[src/rtl/alu_pkg.sv]
// Shared opcode encodings, flag bit positions and FSM states for the execute-stage ALU.
package alu_pkg;

  localparam logic [5:0] OP_ADD  = 6'h00;
  localparam logic [5:0] OP_ADC  = 6'h01;
  localparam logic [5:0] OP_SUB  = 6'h02;
  localparam logic [5:0] OP_SBB  = 6'h03;
  localparam logic [5:0] OP_AND  = 6'h04;
  localparam logic [5:0] OP_OR   = 6'h05;
  localparam logic [5:0] OP_XOR  = 6'h06;
  localparam logic [5:0] OP_NOT  = 6'h07;
  localparam logic [5:0] OP_SHL  = 6'h08;
  localparam logic [5:0] OP_SHR  = 6'h09;
  localparam logic [5:0] OP_SRA  = 6'h0A;
  localparam logic [5:0] OP_ROL  = 6'h0B;
  localparam logic [5:0] OP_ROR  = 6'h0C;
  localparam logic [5:0] OP_INC  = 6'h0D;
  localparam logic [5:0] OP_DEC  = 6'h0E;
  localparam logic [5:0] OP_CMP  = 6'h0F;
  localparam logic [5:0] OP_MOVB = 6'h10;
  localparam logic [5:0] OP_IN   = 6'h11;
  localparam logic [5:0] OP_OUT  = 6'h12;
  localparam logic [5:0] OP_MUL  = 6'h18;

  // Bit positions inside flag_ex = {V,N,Z,C}
  localparam int unsigned F_C = 0;
  localparam int unsigned F_Z = 1;
  localparam int unsigned F_N = 2;
  localparam int unsigned F_V = 3;

  typedef enum logic [0:0] {
    StIdle    = 1'b0,
    StMulBusy = 1'b1
  } alu_state_e;

endpackage

[src/rtl/alu_mul_iter.sv]
// Iterative unsigned shift-add multiplier: one partial product per cycle, WIDTH cycles.
// done is asserted during the final iteration with prod carrying the finished product,
// so the consumer can register the result on that same edge.
module alu_mul_iter #(
  parameter int unsigned WIDTH = 16
) (
  input  logic               clk,
  input  logic               reset,
  input  logic               start,
  input  logic [WIDTH-1:0]   a,
  input  logic [WIDTH-1:0]   b,
  output logic               done,
  output logic [2*WIDTH-1:0] prod
);

  localparam int unsigned CW = $clog2(WIDTH);

  logic               busy_q;
  logic [CW-1:0]      cnt_q;
  logic [2*WIDTH-1:0] mcand_q;
  logic [WIDTH-1:0]   mplier_q;
  logic [2*WIDTH-1:0] acc_q;
  logic [2*WIDTH-1:0] acc_d;

  // Accumulate the current partial product
  always_comb begin
    acc_d = acc_q + (mplier_q[0] ? mcand_q : '0);
  end

  assign done = busy_q & (cnt_q == CW'(WIDTH - 1));
  assign prod = acc_d;

  // Load operands on start, then shift multiplicand left / multiplier right each cycle
  always_ff @(posedge clk) begin
    if (reset) begin
      busy_q   <= 1'b0;
      cnt_q    <= '0;
      mcand_q  <= '0;
      mplier_q <= '0;
      acc_q    <= '0;
    end else if (start) begin
      busy_q   <= 1'b1;
      cnt_q    <= '0;
      mcand_q  <= {{WIDTH{1'b0}}, a};
      mplier_q <= b;
      acc_q    <= '0;
    end else if (busy_q) begin
      acc_q    <= acc_d;
      mcand_q  <= mcand_q << 1;
      mplier_q <= mplier_q >> 1;
      cnt_q    <= cnt_q + 1'b1;
      if (done) begin
        busy_q <= 1'b0;
      end
    end
  end

endmodule

[src/rtl/alu_pipe_mc.sv]
// Execute-stage ALU with valid/ready handshakes, a registered result stage and a carry
// register for ADC/SBB. Define ALU_MUL_EN to build the iterative multiplier (MUL op);
// without it MUL decodes as an illegal op and ans_hi is tied to zero.
module alu_pipe_mc
  import alu_pkg::*;
#(
  parameter int unsigned WIDTH = 16
) (
  input  logic             clk,
  input  logic             reset,
  input  logic             in_valid,
  output logic             in_ready,
  input  logic [5:0]       op_dec,
  input  logic [WIDTH-1:0] A,
  input  logic [WIDTH-1:0] B,
  input  logic [WIDTH-1:0] data_in,
  output logic             out_valid,
  input  logic             out_ready,
  output logic [WIDTH-1:0] ans_ex,
  output logic [WIDTH-1:0] ans_hi,
  output logic [3:0]       flag_ex,
  output logic             err,
  output logic [WIDTH-1:0] data_out
);

  localparam int unsigned SHW = $clog2(WIDTH);

  logic             out_valid_q;
  logic [WIDTH-1:0] ans_q;
  logic [3:0]       flag_q;
  logic             err_q;
  logic [WIDTH-1:0] dout_q;
  logic             carry_q;

  logic             accept;
  logic             is_mul;

  // Single-cycle datapath results
  logic [WIDTH-1:0]   add_b, sub_b;
  logic               add_ci, sub_ci;
  logic [WIDTH:0]     sum, diff;
  logic               v_add, v_sub;
  logic [SHW-1:0]     sh;
  logic [WIDTH:0]     shl_ext, shr_ext, sra_ext;
  logic [2*WIDTH-1:0] rol_ext, ror_ext;
  logic [WIDTH-1:0]   rol_res, ror_res;
  logic [WIDTH-1:0]   res, nz_src;
  logic               res_c, res_v, res_bad, carry_upd;
  logic [3:0]         res_flags;

  // Decode and compute the single-cycle result and flags
  always_comb begin
    add_b  = (op_dec == OP_INC) ? {{(WIDTH-1){1'b0}}, 1'b1} : B;
    add_ci = (op_dec == OP_ADC) & carry_q;
    sum    = {1'b0, A} + {1'b0, add_b} + {{WIDTH{1'b0}}, add_ci};
    v_add  = (A[WIDTH-1] == add_b[WIDTH-1]) & (sum[WIDTH-1] != A[WIDTH-1]);

    sub_b  = (op_dec == OP_DEC) ? {{(WIDTH-1){1'b0}}, 1'b1} : B;
    sub_ci = (op_dec == OP_SBB) & carry_q;
    // Bit WIDTH of the extended difference is the borrow (A < B + cin)
    diff   = {1'b0, A} - {1'b0, sub_b} - {{WIDTH{1'b0}}, sub_ci};
    v_sub  = (A[WIDTH-1] != sub_b[WIDTH-1]) & (diff[WIDTH-1] != A[WIDTH-1]);

    // Extended shifts keep the last bit shifted out in the spare position
    sh      = B[SHW-1:0];
    shl_ext = {1'b0, A} << sh;
    shr_ext = {A, 1'b0} >> sh;
    sra_ext = $signed({A, 1'b0}) >>> sh;
    rol_ext = {A, A} << sh;
    ror_ext = {A, A} >> sh;
    rol_res = rol_ext[2*WIDTH-1:WIDTH];
    ror_res = ror_ext[WIDTH-1:0];

    res       = '0;
    res_c     = 1'b0;
    res_v     = 1'b0;
    res_bad   = 1'b0;
    carry_upd = 1'b0;
    case (op_dec)
      OP_ADD, OP_ADC, OP_INC: begin
        res = sum[WIDTH-1:0]; res_c = sum[WIDTH]; res_v = v_add; carry_upd = 1'b1;
      end
      OP_SUB, OP_SBB, OP_DEC: begin
        res = diff[WIDTH-1:0]; res_c = diff[WIDTH]; res_v = v_sub; carry_upd = 1'b1;
      end
      OP_CMP: begin
        res = A; res_c = diff[WIDTH]; res_v = v_sub; carry_upd = 1'b1;
      end
      OP_AND:  res = A & B;
      OP_OR:   res = A | B;
      OP_XOR:  res = A ^ B;
      OP_NOT:  res = ~A;
      OP_SHL: begin
        res = shl_ext[WIDTH-1:0]; res_c = shl_ext[WIDTH]; carry_upd = 1'b1;
      end
      OP_SHR: begin
        res = shr_ext[WIDTH:1]; res_c = shr_ext[0]; carry_upd = 1'b1;
      end
      OP_SRA: begin
        res = sra_ext[WIDTH:1]; res_c = sra_ext[0]; carry_upd = 1'b1;
      end
      OP_ROL: begin
        res = rol_res; res_c = (sh != '0) & rol_res[0]; carry_upd = 1'b1;
      end
      OP_ROR: begin
        res = ror_res; res_c = (sh != '0) & ror_res[WIDTH-1]; carry_upd = 1'b1;
      end
      OP_MOVB: res = B;
      OP_IN:   res = data_in;
      OP_OUT:  res = A;
      default: res_bad = 1'b1;
    endcase

    // CMP reports the flags of the subtraction while passing A through
    nz_src    = (op_dec == OP_CMP) ? diff[WIDTH-1:0] : res;
    res_flags = res_bad ? 4'b0000 : {res_v, nz_src[WIDTH-1], nz_src == '0, res_c};
  end

`ifdef ALU_MUL_EN
  alu_state_e         state_q;
  logic               mul_done;
  logic [2*WIDTH-1:0] mul_prod;
  logic [WIDTH-1:0]   hi_q;

  alu_mul_iter #(
    .WIDTH (WIDTH)
  ) u_mul (
    .clk   (clk),
    .reset (reset),
    .start (accept & is_mul),
    .a     (A),
    .b     (B),
    .done  (mul_done),
    .prod  (mul_prod)
  );

  assign is_mul   = (op_dec == OP_MUL);
  assign in_ready = (state_q == StIdle) & (!out_valid_q | out_ready);
  assign ans_hi   = hi_q;
`else
  assign is_mul   = 1'b0;
  assign in_ready = !out_valid_q | out_ready;
  assign ans_hi   = '0;
`endif

  assign accept    = in_valid & in_ready;
  assign out_valid = out_valid_q;
  assign ans_ex    = ans_q;
  assign flag_ex   = flag_q;
  assign err       = err_q;
  assign data_out  = dout_q;

  // Result stage, carry register and MUL sequencing
  always_ff @(posedge clk) begin
    if (reset) begin
      out_valid_q <= 1'b0;
      ans_q       <= '0;
      flag_q      <= '0;
      err_q       <= 1'b0;
      dout_q      <= '0;
      carry_q     <= 1'b0;
`ifdef ALU_MUL_EN
      hi_q        <= '0;
      state_q     <= StIdle;
`endif
    end else begin
      if (accept && !is_mul) begin
        out_valid_q <= 1'b1;
        ans_q       <= res;
        flag_q      <= res_flags;
        err_q       <= res_bad;
        if (carry_upd) begin
          carry_q <= res_c;
        end
        if (op_dec == OP_OUT) begin
          dout_q <= A;
        end
`ifdef ALU_MUL_EN
        hi_q <= '0;
`endif
      end
`ifdef ALU_MUL_EN
      else if (accept) begin
        // Accept implies the result stage is empty or draining this cycle
        state_q     <= StMulBusy;
        out_valid_q <= 1'b0;
      end else if ((state_q == StMulBusy) && mul_done) begin
        state_q     <= StIdle;
        out_valid_q <= 1'b1;
        ans_q       <= mul_prod[WIDTH-1:0];
        hi_q        <= mul_prod[2*WIDTH-1:WIDTH];
        flag_q      <= {1'b0, mul_prod[WIDTH-1], mul_prod == '0, 1'b0};
        err_q       <= 1'b0;
      end
`endif
      else if (out_ready) begin
        out_valid_q <= 1'b0;
      end
    end
  end

endmodule

[config.mk]
export PLATFORM = ihp-sg13g2
export DESIGN_NAME = alu_pipe_mc
export DESIGN_NICKNAME = d
export VERILOG_FILES = /design/src/rtl/alu_pkg.sv /design/src/rtl/alu_mul_iter.sv /design/src/rtl/alu_pipe_mc.sv
export SDC_FILE = /design/constraint.sdc
export NUM_CORES = 1
export LEC_CHECK = 0
export ABC_AREA = 1
export BUFFER_PORTS_ARGS = -buffer_cell sg13g2_buf_2
export CAP_MARGIN = 20
export CORE_UTILIZATION = 40
export CTS_CLUSTER_DIAMETER = 150
export DETAILED_ROUTE_END_ITERATION = 7
export GPL_TIMING_DRIVEN = 0
export PLACE_DENSITY = 0.56
export SLEW_MARGIN = 25
export SYNTH_ARGS = -nofsm -noshare
export SYNTH_HDL_FRONTEND = slang
export SYNTH_SLANG_ARGS = --single-unit
[constraint.sdc]
create_clock -name clk -period 3.35 [get_ports clk]
set_input_delay 0.5025 -clock clk [delete_from_list [all_inputs] [get_ports clk]]
set_output_delay 0.5025 -clock clk [all_outputs]
set_load 0.01 [all_outputs]
# Word level (Yosys, flattened, before mapping)

Index checks and enable logic that the tools add are counted.

Register bits: 39
Input bits: 58
Output and inout bits: 55
Logic and storage cells: 73

Add/subtract/negate cells: 4
Equality and inequality tests: 22
Shift-type cells: 5
Mux-type cells: 11
Bitwise logic cells: 12
Reductions and logical operators: 13

Operators by type and width:

| operator                                                        | number |
|---|---|
| 16-bit one-hot mux with 14 select lines                         | 1 |
| 6-bit by 4-bit == test with 1-bit output, second input constant | 8 |
| 16-bit 2-to-1 mux                                               | 3 |
| 32-bit by 4-bit << shifter with 32-bit output                   | 1 |
| 32-bit by 4-bit >> shifter with 16-bit output                   | 1 |
| 6-bit by 3-bit == test with 1-bit output, second input constant | 4 |
| 19-bit OR reduction                                             | 1 |
| 6-bit by 5-bit == test with 1-bit output, second input constant | 3 |
| 16-bit by 16-bit adder with 17-bit output                       | 1 |
| 17-bit by 1-bit adder with 17-bit output                        | 1 |
| 16-bit by 4-bit << shifter with 17-bit output                   | 1 |
| 17-bit by 4-bit >> shifter with 17-bit output                   | 1 |
| 17-bit by 4-bit >>> shifter with 17-bit output                  | 1 |
| 16-bit by 16-bit subtractor with 17-bit output                  | 1 |
| 17-bit by 1-bit subtractor with 17-bit output                   | 1 |
| 16-bit bitwise AND                                              | 1 |
| 16-bit zero test                                                | 1 |
| 16-bit inverter                                                 | 1 |
| 16-bit OR                                                       | 1 |
| 16-bit XOR                                                      | 1 |
| 6-bit by 2-bit == test with 1-bit output, second input constant | 2 |
| 12-bit OR reduction                                             | 1 |
| 1-bit bitwise AND                                               | 7 |
| 1-bit one-hot mux with 7 select lines                           | 1 |
| other kinds (15)                                                | 22 |

# Logic depth before layout (Yosys ltp)

Gate-level depths: netlist (run 1).

Depth after elaboration: 8
Depth in mapped cells: 31
Mapped depth without buffers: 29

# Worst setup path before layout (run 1)

Ideal clock, no wire load.

Kind: input port to flip-flop
Start: in op_dec[1]
End: reg flag_q[1], in the netlist flag_ex[1]
Setup time: 123 ps
Arrival time: 2,451 ps
Required time: 3,227 ps
Slack: 777 ps
Stages on the path: 30
Buffers on the path: 2
Cells stage by stage: buf_2 > nor2_2 > nand3_1 > buf_4 > a21oi_2 > a21oi_2 > o21ai_1 > nand2_2 > nand2_2 > nand2_2 > and2_2 > nor2_2 > nand2_2 > nand2_2 > nand3_1 > nand2_2 > nand3_1 > nand2_2 > nand3_1 > nand2_2 > nand3_1 > nand2_1 > nand2_2 > nand2_1 > nor2_1 > nor2_2 > nand2_2 > nand2_2 > nand3_1 > a21oi_1

Word-level cells in the longest chain between the ends: 8
Elaborated cells between the ends (all ways): 35
Those cells by class: 4 x add/sub; 18 x eq/ne; 5 x mux; 2 x bitwise; 6 x reduce/logical

RTL lines:

| element                                                                                                     | line                                                    | text |
|---|---|---|
| from (decl)                                                                                                 | alu_pipe_mc.sv:13                                       | `input logic [5:0] op_dec,` |
| 6-bit by 4-bit == test with 1-bit output, on equally long branches                                          | alu_pipe_mc.sv:53, alu_pipe_mc.sv:79, alu_pipe_mc.sv:58 |  |
| 16-bit 2-to-1 mux, on equally long branches                                                                 | alu_pipe_mc.sv:53, alu_pipe_mc.sv:58                    |  |
| 16-bit by 16-bit adder with 17-bit output or 16-bit by 16-bit subtractor with 17-bit output (tied branches) | alu_pipe_mc.sv:55, alu_pipe_mc.sv:61                    |  |
| 17-bit by 1-bit adder with 17-bit output or 17-bit by 1-bit subtractor with 17-bit output (tied branches)   | alu_pipe_mc.sv:55, alu_pipe_mc.sv:61                    |  |
| 16-bit one-hot mux with 14 select lines                                                                     | alu_pipe_mc.sv:79                                       | `case (op_dec)` |
| 16-bit 2-to-1 mux                                                                                           | alu_pipe_mc.sv:115                                      | `nz_src = (op_dec == OP_CMP) ? diff[WIDTH-1:0] : res;` |
| 16-bit zero test                                                                                            | alu_pipe_mc.sv:116                                      | `res_flags = res_bad ? 4'b0000 : {res_v, nz_src[WIDTH-1], nz_src == '0, res_c};` |
| 4-bit 2-to-1 mux *                                                                                          | alu_pipe_mc.sv:116                                      |  |
| to (signal assigned)                                                                                        | alu_pipe_mc.sv:170                                      | `flag_q <= res_flags;` |
| to (decl)                                                                                                   | alu_pipe_mc.sv:30                                       | `logic [3:0] flag_q;` |

Mark *: on every way between the ends. The rest lies on a longest branch, timed or not.
A chain may end at the register's enable or synchronous reset.

# Worst setup path after layout (run 1)

Start: in B[2]
End: reg flag_q[1], in the netlist flag_ex[1]

Word-level cells in the longest chain between the ends: 7
Elaborated cells between the ends (all ways): 18
Those cells by class: 4 x add/sub; 5 x shift; 5 x mux; 3 x bitwise; 1 x reduce/logical

RTL lines:

| element                                                                                                     | line                                 | text |
|---|---|---|
| from (decl)                                                                                                 | alu_pipe_mc.sv:15                    | `input logic [WIDTH-1:0] B,` |
| 16-bit 2-to-1 mux, on equally long branches                                                                 | alu_pipe_mc.sv:53, alu_pipe_mc.sv:58 |  |
| 16-bit by 16-bit adder with 17-bit output or 16-bit by 16-bit subtractor with 17-bit output (tied branches) | alu_pipe_mc.sv:55, alu_pipe_mc.sv:61 |  |
| 17-bit by 1-bit adder with 17-bit output or 17-bit by 1-bit subtractor with 17-bit output (tied branches)   | alu_pipe_mc.sv:55, alu_pipe_mc.sv:61 |  |
| 16-bit one-hot mux with 14 select lines                                                                     | alu_pipe_mc.sv:79                    |  |
| 16-bit 2-to-1 mux *                                                                                         | alu_pipe_mc.sv:115                   |  |
| 16-bit zero test *                                                                                          | alu_pipe_mc.sv:116                   |  |
| 4-bit 2-to-1 mux *                                                                                          | alu_pipe_mc.sv:116                   |  |

Marks and branches as above.

==> results by group, run 1 <==
Status
  • Status: complete, no violations

Synth
  • Register area share after synthesis: 0.159
  • Most common cell in the netlist: nand2_1
  • Yosys cell types: 38
  • Mapped Avg Cell Area: 9.82 sq um
  • Top FF cell, synth: dfrbpq_1
  • #FFs+latches synth: 39
  • Top post-synthesis cells by area: dfrbpq_1 (16%), nand2_1 (12%), a21oi_1 (12%), nor2_1 (9.5%), o21ai_1 (8.9%)
  • Yosys synthesis warning count: 1
  • Most frequent cells after synthesis: nand2_1 (199), nor2_1 (157), a21oi_1 (156), inv_1 (146), o21ai_1 (118)
  • Synth area leader: dfrbpq_1
  • Post-Syn Area: 12000 sq um
  • Synth top area share: 0.159
  • Synth Instances: 1220

Global route
  • GRT Util Overall: 0.130
  • Initial antenna violation count: 0
  • First-pass GRT wire length: 62.4 mm
  • Number of global-route vias before repair: 8810
  • Largest net degree at the start of global routing: 9
  • Overflow after GRT: 0

STA
  • Final hold vios: 0
  • Minimum clock period: 3.22 ns
  • F_max: 311 MHz
  • Total negative slack: 0 ns
  • RSZ-0062 raised after global routing: false
  • Hold WS: 0.287 ns
  • Least-Margin Pin Slew: 0.463 ns
  • Final period utilization: 0.961
  • Max-fanout violation count: 0
  • Setup Viol. Count Final: 0
  • Final Slew Violations: 0
  • Worst slew margin: 0.815
  • Clock Skew: 0.00528 ns

Clock network
  • Hold-fix buffers, CTS: 0
  • Clock Sinks: 39
  • Root buf cell: buf_8
  • Worst-skew pair later-pin latency: 0.18 ns
  • H-tree level count: 3
  • CTS buffer count: 9
  • CTS max path bufs: 2
  • CTS clk-pin slew, worst paths: 0.03 ns
  • CTS tree: built

Pwr
  • Internal power: 1.05 mW
  • Leakage Power: 1000 nW
  • Seq pwr share: 0.424
  • Pwr/cell area: 113 nW/um^2
  • Switching share of power: 0.328
  • Comb pwr share: 0.366
  • Worst vdd ir: 0.00338 V
  • Switch Pwr: 0.513 mW
  • Clock power frac: 0.209

Placed design
  • # port buffers: 75
  • Dpl hpwl: 37.1 mm
  • GP Congestion: 0.591

Die
  • Row cnt: 45
  • IO Count: 113
  • N_taps: 0
  • Die Ht: 208 microns
  • Die width: 208 microns
  • Die Footprint: 43300 sq um
  • Core Area: 29400 sq um
  • Starting Density: 0.408

Critical path
  • RR Startpoint: carry_q$_SDFFE_PP0P_
  • Crit path required time: 3.40 ns
  • Crit path max fanout: 8
  • R2r endpoint: flag_ex[1]$_SDFFE_PP0P_
  • Reg2Reg Depth: 24
  • CP Capture Type: register
  • Critical path type: primary input to register
  • Startpoint types: primary input
  • Flop2flop setup slack: 0.86 ns
  • Crit path DAT: 3.27 ns

Layout
  • Diode count: 0
  • Area growth syn-to-layout: 15.2%
  • Fillers: 2002
  • Ratio of cells with drive above 1 in the final layout: 0.104
  • Final nets: 1486

Routing
  • Metal3 WL: 19.0 mm
  • DRT Wirelength: 42.9 mm
  • Antenna Nets Post-Route: 0
  • Wire length per cell: 30.1 microns
  • Wire length on Metal4: 4.71 mm
  • TritonRoute pass-1 iters: 5
  • Vias per cell: 6.37
  • Via count: 9093
  • DRC: 0
  • Metal2 WL: 19.1 mm
  • Initial DRC Count: 853

Min path
  • Hold Crit Start: data_out[0]$_SDFFE_PP0P_
  • Hold EP: data_out[0]$_SDFFE_PP0P_
  • Hold Path Cell Cnt: 2
  • Hold Path Class: register to register

Flow run
  • Max Cap Viol: 0
## power by group through the flow
stage	Sequential [mW]	Clock [mW]	Combinational, mW
2_1_floorplan	0.671	0	0.367
3_3_place_gp	0.668	0	0.533
3_5_place_dp	0.668	0	0.552
4_1_cts	0.663	0.332	0.554
5_1_grt	0.664	0.350	0.629
6_report	0.663	0.327	0.572
## layout by cell type (no fill, tap or decap), types with 16 or more instances in the layout
master / n
nand2_1: 199
nand4_1: 20
nor2_1: 157
dfrbpq_1: 39
a21oi_1: 156
nand2_2: 26
buf_1: 144
xnor2_1: 25
a22oi_1: 21
o21ai_1: 118
a221oi_1: 17
buf_2: 87
tiehi: 39
tielo: 16
inv_1: 146
nor3_1: 22
nand2b_1: 28
nand3_1: 63
## sequential cells by signal (all words and copies together) (netlist names)
name	cells
ans_ex	16
carry_q	1
flag_ex	4
err	1
out_valid	1
data_out	16
## logic make-up (layout without fill, tap and decap cells)
kind of cell              after synthesis  after routing  share of synthesized area
other                                   2             55                    0.00121
AOI/OAI and AO/OA                     321            321                      0.257
xor gates and xnor gates               32             32                     0.0388
and+or+nand+nor                       573            573                      0.395
DFF                                    39             39                      0.159
muxes                                  13             13                     0.0197
buffers and inverters                 240            394                      0.128
## metrics by stage
stage / worst slack (ns) / instances / total power, mW / utilization / instance area, sq um
4_1_cts: 0.0557 / 1423 / 1.55 / 0.467 / 13700
6_report: 0.132 / 1427 / 1.56 / 0.470 / 13800
3_3_place_gp: 0.00322 / 1348 / 1.20 / 0.444 / 13100
3_5_place_dp: -0.123 / 1413 / 1.22 / 0.460 / 13500
2_1_floorplan: 0.777 / 1273 / 1.04 / - / 12400
5_1_grt: 0.00316 / 1427 / 1.64 / 0.470 / 13800
## worst max-delay path, stage by stage
cell      delay [ns]
buf_1           0.13
inv_1           0.12
buf_1           0.13
buf_1           0.20
buf_1           0.16
buf_1           0.18
buf_1           0.15
buf_1           0.19
a21oi_1         0.16
a22oi_1         0.16
nand4_1         0.16
a221oi_1        0.21
nand3_1         0.24
nor2_1          0.10
a22oi_1         0.08
nand2b_1        0.14
a21oi_1         0.08
nand3_1         0.10
a21oi_1         0.07
## timing repair
action                     4_1_cts  5_1_grt
setup endpoints to repair        0        1
gates resized for setup          0        8
setup buffers                    0        4
## cell type report
cell class | count | area, sq um | area share
buffer | 92 | 726 | 0.0525
clock buffer | 9 | 212 | 0.0154
clock inverter | 1 | 5.44 | 0.000394
inverter | 148 | 815 | 0.0590
multi-input combinational | 939 | 8540 | 0.619
sequential | 39 | 1910 | 0.138
tie | 55 | 399 | 0.0289
timing repair buffer | 144 | 1200 | 0.0868
## routing by layer
layer / vias up / GRT usage / part of all wire
Metal1: 4406 / - / -
Metal5: - / 0 / 0.0024
Metal4: 16 / 0.0114 / 0.11
Metal2: 4142 / 0.314 / 0.45
Metal3: 529 / 0.208 / 0.44
## how the worst max path moves through the flow
stage,end,slack (ns),cells past startpoint,startpoint
finish,flag_ex[1]$_SDFFE_PP0P_,0.13,19,B[2]
CTS,flag_ex[1]$_SDFFE_PP0P_,0.06,24,op_dec[1]
global placement,flag_ex[1]$_SDFFE_PP0P_,0.003,21,B[0]
floorplan,flag_ex[1]$_SDFFE_PP0P_,0.78,30,op_dec[1]
global route,flag_ex[1]$_SDFFE_PP0P_,0.003,25,op_dec[1]
detailed placement,flag_ex[1]$_SDFFE_PP0P_,-0.12,24,op_dec[1]
Note: power is estimated with default switching activity, not from simulation.
==> inputs of run 2 (changes only) <==
--- a/config.mk
+++ b/config.mk
@@ -13,7 +13,9 @@
 export DETAILED_ROUTE_END_ITERATION = 7
 export GPL_TIMING_DRIVEN = 0
 export PLACE_DENSITY = 0.56
+export SETUP_SLACK_MARGIN = 0.05
 export SLEW_MARGIN = 25
 export SYNTH_ARGS = -nofsm -noshare
 export SYNTH_HDL_FRONTEND = slang
+export SYNTH_HIERARCHICAL = 1
 export SYNTH_SLANG_ARGS = --single-unit
==> results by group, run 2 <==
Routing
  • Metal3 WL: 18.9 mm
  • DRT Wirelength: 43.0 mm
  • Initial DRC Count: 815
  • Metal2 WL: 19.1 mm
  • Via count: 9079
  • Antenna Nets Post-Route: 0
  • TritonRoute pass-1 iters: 5
  • Vias per cell: 6.36
  • DRC: 0
  • Wire length on Metal4: 4.82 mm
  • Wire length per cell: 30.1 microns

Synth
  • Synth area leader: dfrbpq_1
  • Top FF cell, synth: dfrbpq_1
  • Yosys synthesis warning count: 3
  • Synth Instances: 1220
  • Mapped Avg Cell Area: 9.82 sq um
  • Top post-synthesis cells by area: dfrbpq_1 (16%), nand2_1 (12%), a21oi_1 (12%), nor2_1 (9.5%), o21ai_1 (8.9%)
  • Most common cell in the netlist: nand2_1
  • Yosys cell types: 38
  • Synth top area share: 0.159
  • Register area share after synthesis: 0.159
  • Most frequent cells after synthesis: nand2_1 (199), nor2_1 (157), a21oi_1 (156), inv_1 (146), o21ai_1 (118)
  • #FFs+latches synth: 39
  • Post-Syn Area: 12000 sq um

Placed design
  • Dpl ws: -0.123 ns
  • # port buffers: 75
  • Dpl hpwl: 37.1 mm
  • GP Congestion: 0.591

STA
  • Worst slew margin: 0.826
  • Final Slew Violations: 0
  • F_max: 317 MHz
  • Max-fanout violation count: 0
  • RSZ-0062 raised after global routing: false
  • Final period utilization: 0.941
  • Least-Margin Pin Slew: 0.437 ns
  • Final hold vios: 0
  • Final worst slack: 0.198 ns
  • Clock Skew: 0.00525 ns
  • Minimum clock period: 3.15 ns
  • Setup Viol. Count Final: 0

Layout
  • Diode count: 0
  • Commonest cells after routing, fill and taps aside: nand2_1 (199), nor2_1 (157), a21oi_1 (155)
  • Ratio of cells with drive above 1 in the final layout: 0.106
  • Area growth syn-to-layout: 15.4%
  • Fillers: 2001
  • Final Core Density: 0.470
  • Final nets: 1487
  • Most common cell after layout, fill and taps aside: nand2_1

Die
  • IO Count: 113
  • Starting Density: 0.408
  • Row cnt: 45
  • Core Area: 29400 sq um
  • N_taps: 0
  • Die Ht: 208 microns
  • Die Footprint: 43300 sq um
  • Die width: 208 microns

Status
  • Status: complete, no violations

Critical path
  • Crit path DAT: 3.21 ns
  • CP Capture Type: register
  • Critical path type: primary input to register
  • Startpoint types: primary input
  • Crit path max fanout: 8
  • Crit path required time: 3.40 ns

Min path
  • Hold Path Class: register to register

Clock network
  • CTS max path bufs: 2
  • CTS tree: built
  • Root buf cell: buf_8
  • CTS buffer count: 9
  • Worst-skew pair later-pin latency: 0.18 ns
  • CTS clk-pin slew, worst paths: 0.03 ns
  • Clock Sinks: 39
  • Hold-fix buffers, CTS: 0
  • H-tree level count: 3

Pwr
  • Worst vdd ir: 0.00333 V
  • Pwr/cell area: 113 nW/um^2
  • Leakage Power: 1000 nW

Global route
  • Initial antenna violation count: 0
  • Largest net degree at the start of global routing: 9
  • Overflow after GRT: 0
  • First-pass GRT wire length: 62.4 mm
  • GRT Util Overall: 0.130
  • Number of global-route vias before repair: 8810

Flow run
  • Max Cap Viol: 0
run 2: through the flow:
| stage | setup TNS (ns) | cells | hold slack [ns] | area (sq um) | power [mW] |
|---|---|---|---|---|---|
| 2_1_floorplan | 0 | 1273 | 0.291 | 12400 | 1.04 |
| 3_3_place_gp | 0 | 1348 | 0.277 | 13100 | 1.20 |
| 3_5_place_dp | -0.123 | 1413 | 0.280 | 13500 | 1.22 |
| 4_1_cts | 0 | 1423 | 0.289 | 13700 | 1.55 |
| 5_1_grt | 0 | 1428 | 0.304 | 13800 | 1.64 |
| 6_report | 0 | 1428 | 0.287 | 13800 | 1.56 |
run 2: layout make-up:
class,count,area [sq um],area share
clock inverters,1,5.44,0.000394
multi-input cells,939,8550,0.618
inverters,148,815,0.0589
repair buffers,145,1210,0.0875
plain buffers,92,726,0.0525
tie cells,55,399,0.0289
clock buffers,9,212,0.0154
flip-flops and latches,39,1910,0.138
run 2: metal layers:
layer,global-route usage,part of all wire,vias to the layer above
Metal1,-,-,4404
Metal2,0.314,0.44,4107
Metal3,0.208,0.44,548
Metal4,0.0114,0.11,20
Metal5,0,0.0048,-
run 2: worst paths after layout:
path | start | end | slack [ns] | cells after the start
setup reg to reg | carry_q$_SDFFE_PP0P_ | flag_ex[1]$_SDFFE_PP0P_ | 0.84 | 24
hold / removal | data_out[0]$_SDFFE_PP0P_ | data_out[0]$_SDFFE_PP0P_ | 0.29 | 2
hold reg to reg | data_out[0]$_SDFFE_PP0P_ | data_out[0]$_SDFFE_PP0P_ | 0.29 | 2
setup / recovery | B[1] | flag_ex[1]$_SDFFE_PP0P_ | 0.20 | 20
run 2: what timing repair did:
action,in CTS,in global routing
setup buffers,0,5
resized for setup,0,11
setup endpoints to repair,0,1
hold endpoints to repair,0,0
run 2: report_power, final:
part | switching, mW | total (mW) | internal (mW)
Clock | 0.127 | 0.326 | 0.198
Sequential | 0.00686 | 0.663 | 0.656
Combinational | 0.377 | 0.573 | 0.195
run 2: logic make-up (layout without fill, tap and decap cells):
logic type / Yosys count / in the layout / synth area share
flip-flops: 39 / 39 / 0.159
buffers and inverters: 240 / 395 / 0.128
AND/OR/NAND/NOR: 573 / 573 / 0.395
other: 2 / 55 / 0.00121
AO/OA/AOI/OAI: 321 / 321 / 0.257
XOR/XNOR: 32 / 32 / 0.0388
multiplexers: 13 / 13 / 0.0197
run 2: worst max-delay path: stages:
cell and delay [ns]:
buf_1 0.10, buf_1 0.14, buf_2 0.16, buf_1 0.15
buf_2 0.17, buf_1 0.14, buf_2 0.16, nand2_1 0.10
and3_1 0.10, a21oi_1 0.23, o21ai_1 0.12, a221oi_1 0.19
and4_1 0.26, nand4_1 0.13, nor2_1 0.08, a22oi_1 0.08
nand2b_1 0.14, a21oi_1 0.08, nand3_1 0.10, a21oi_1 0.07
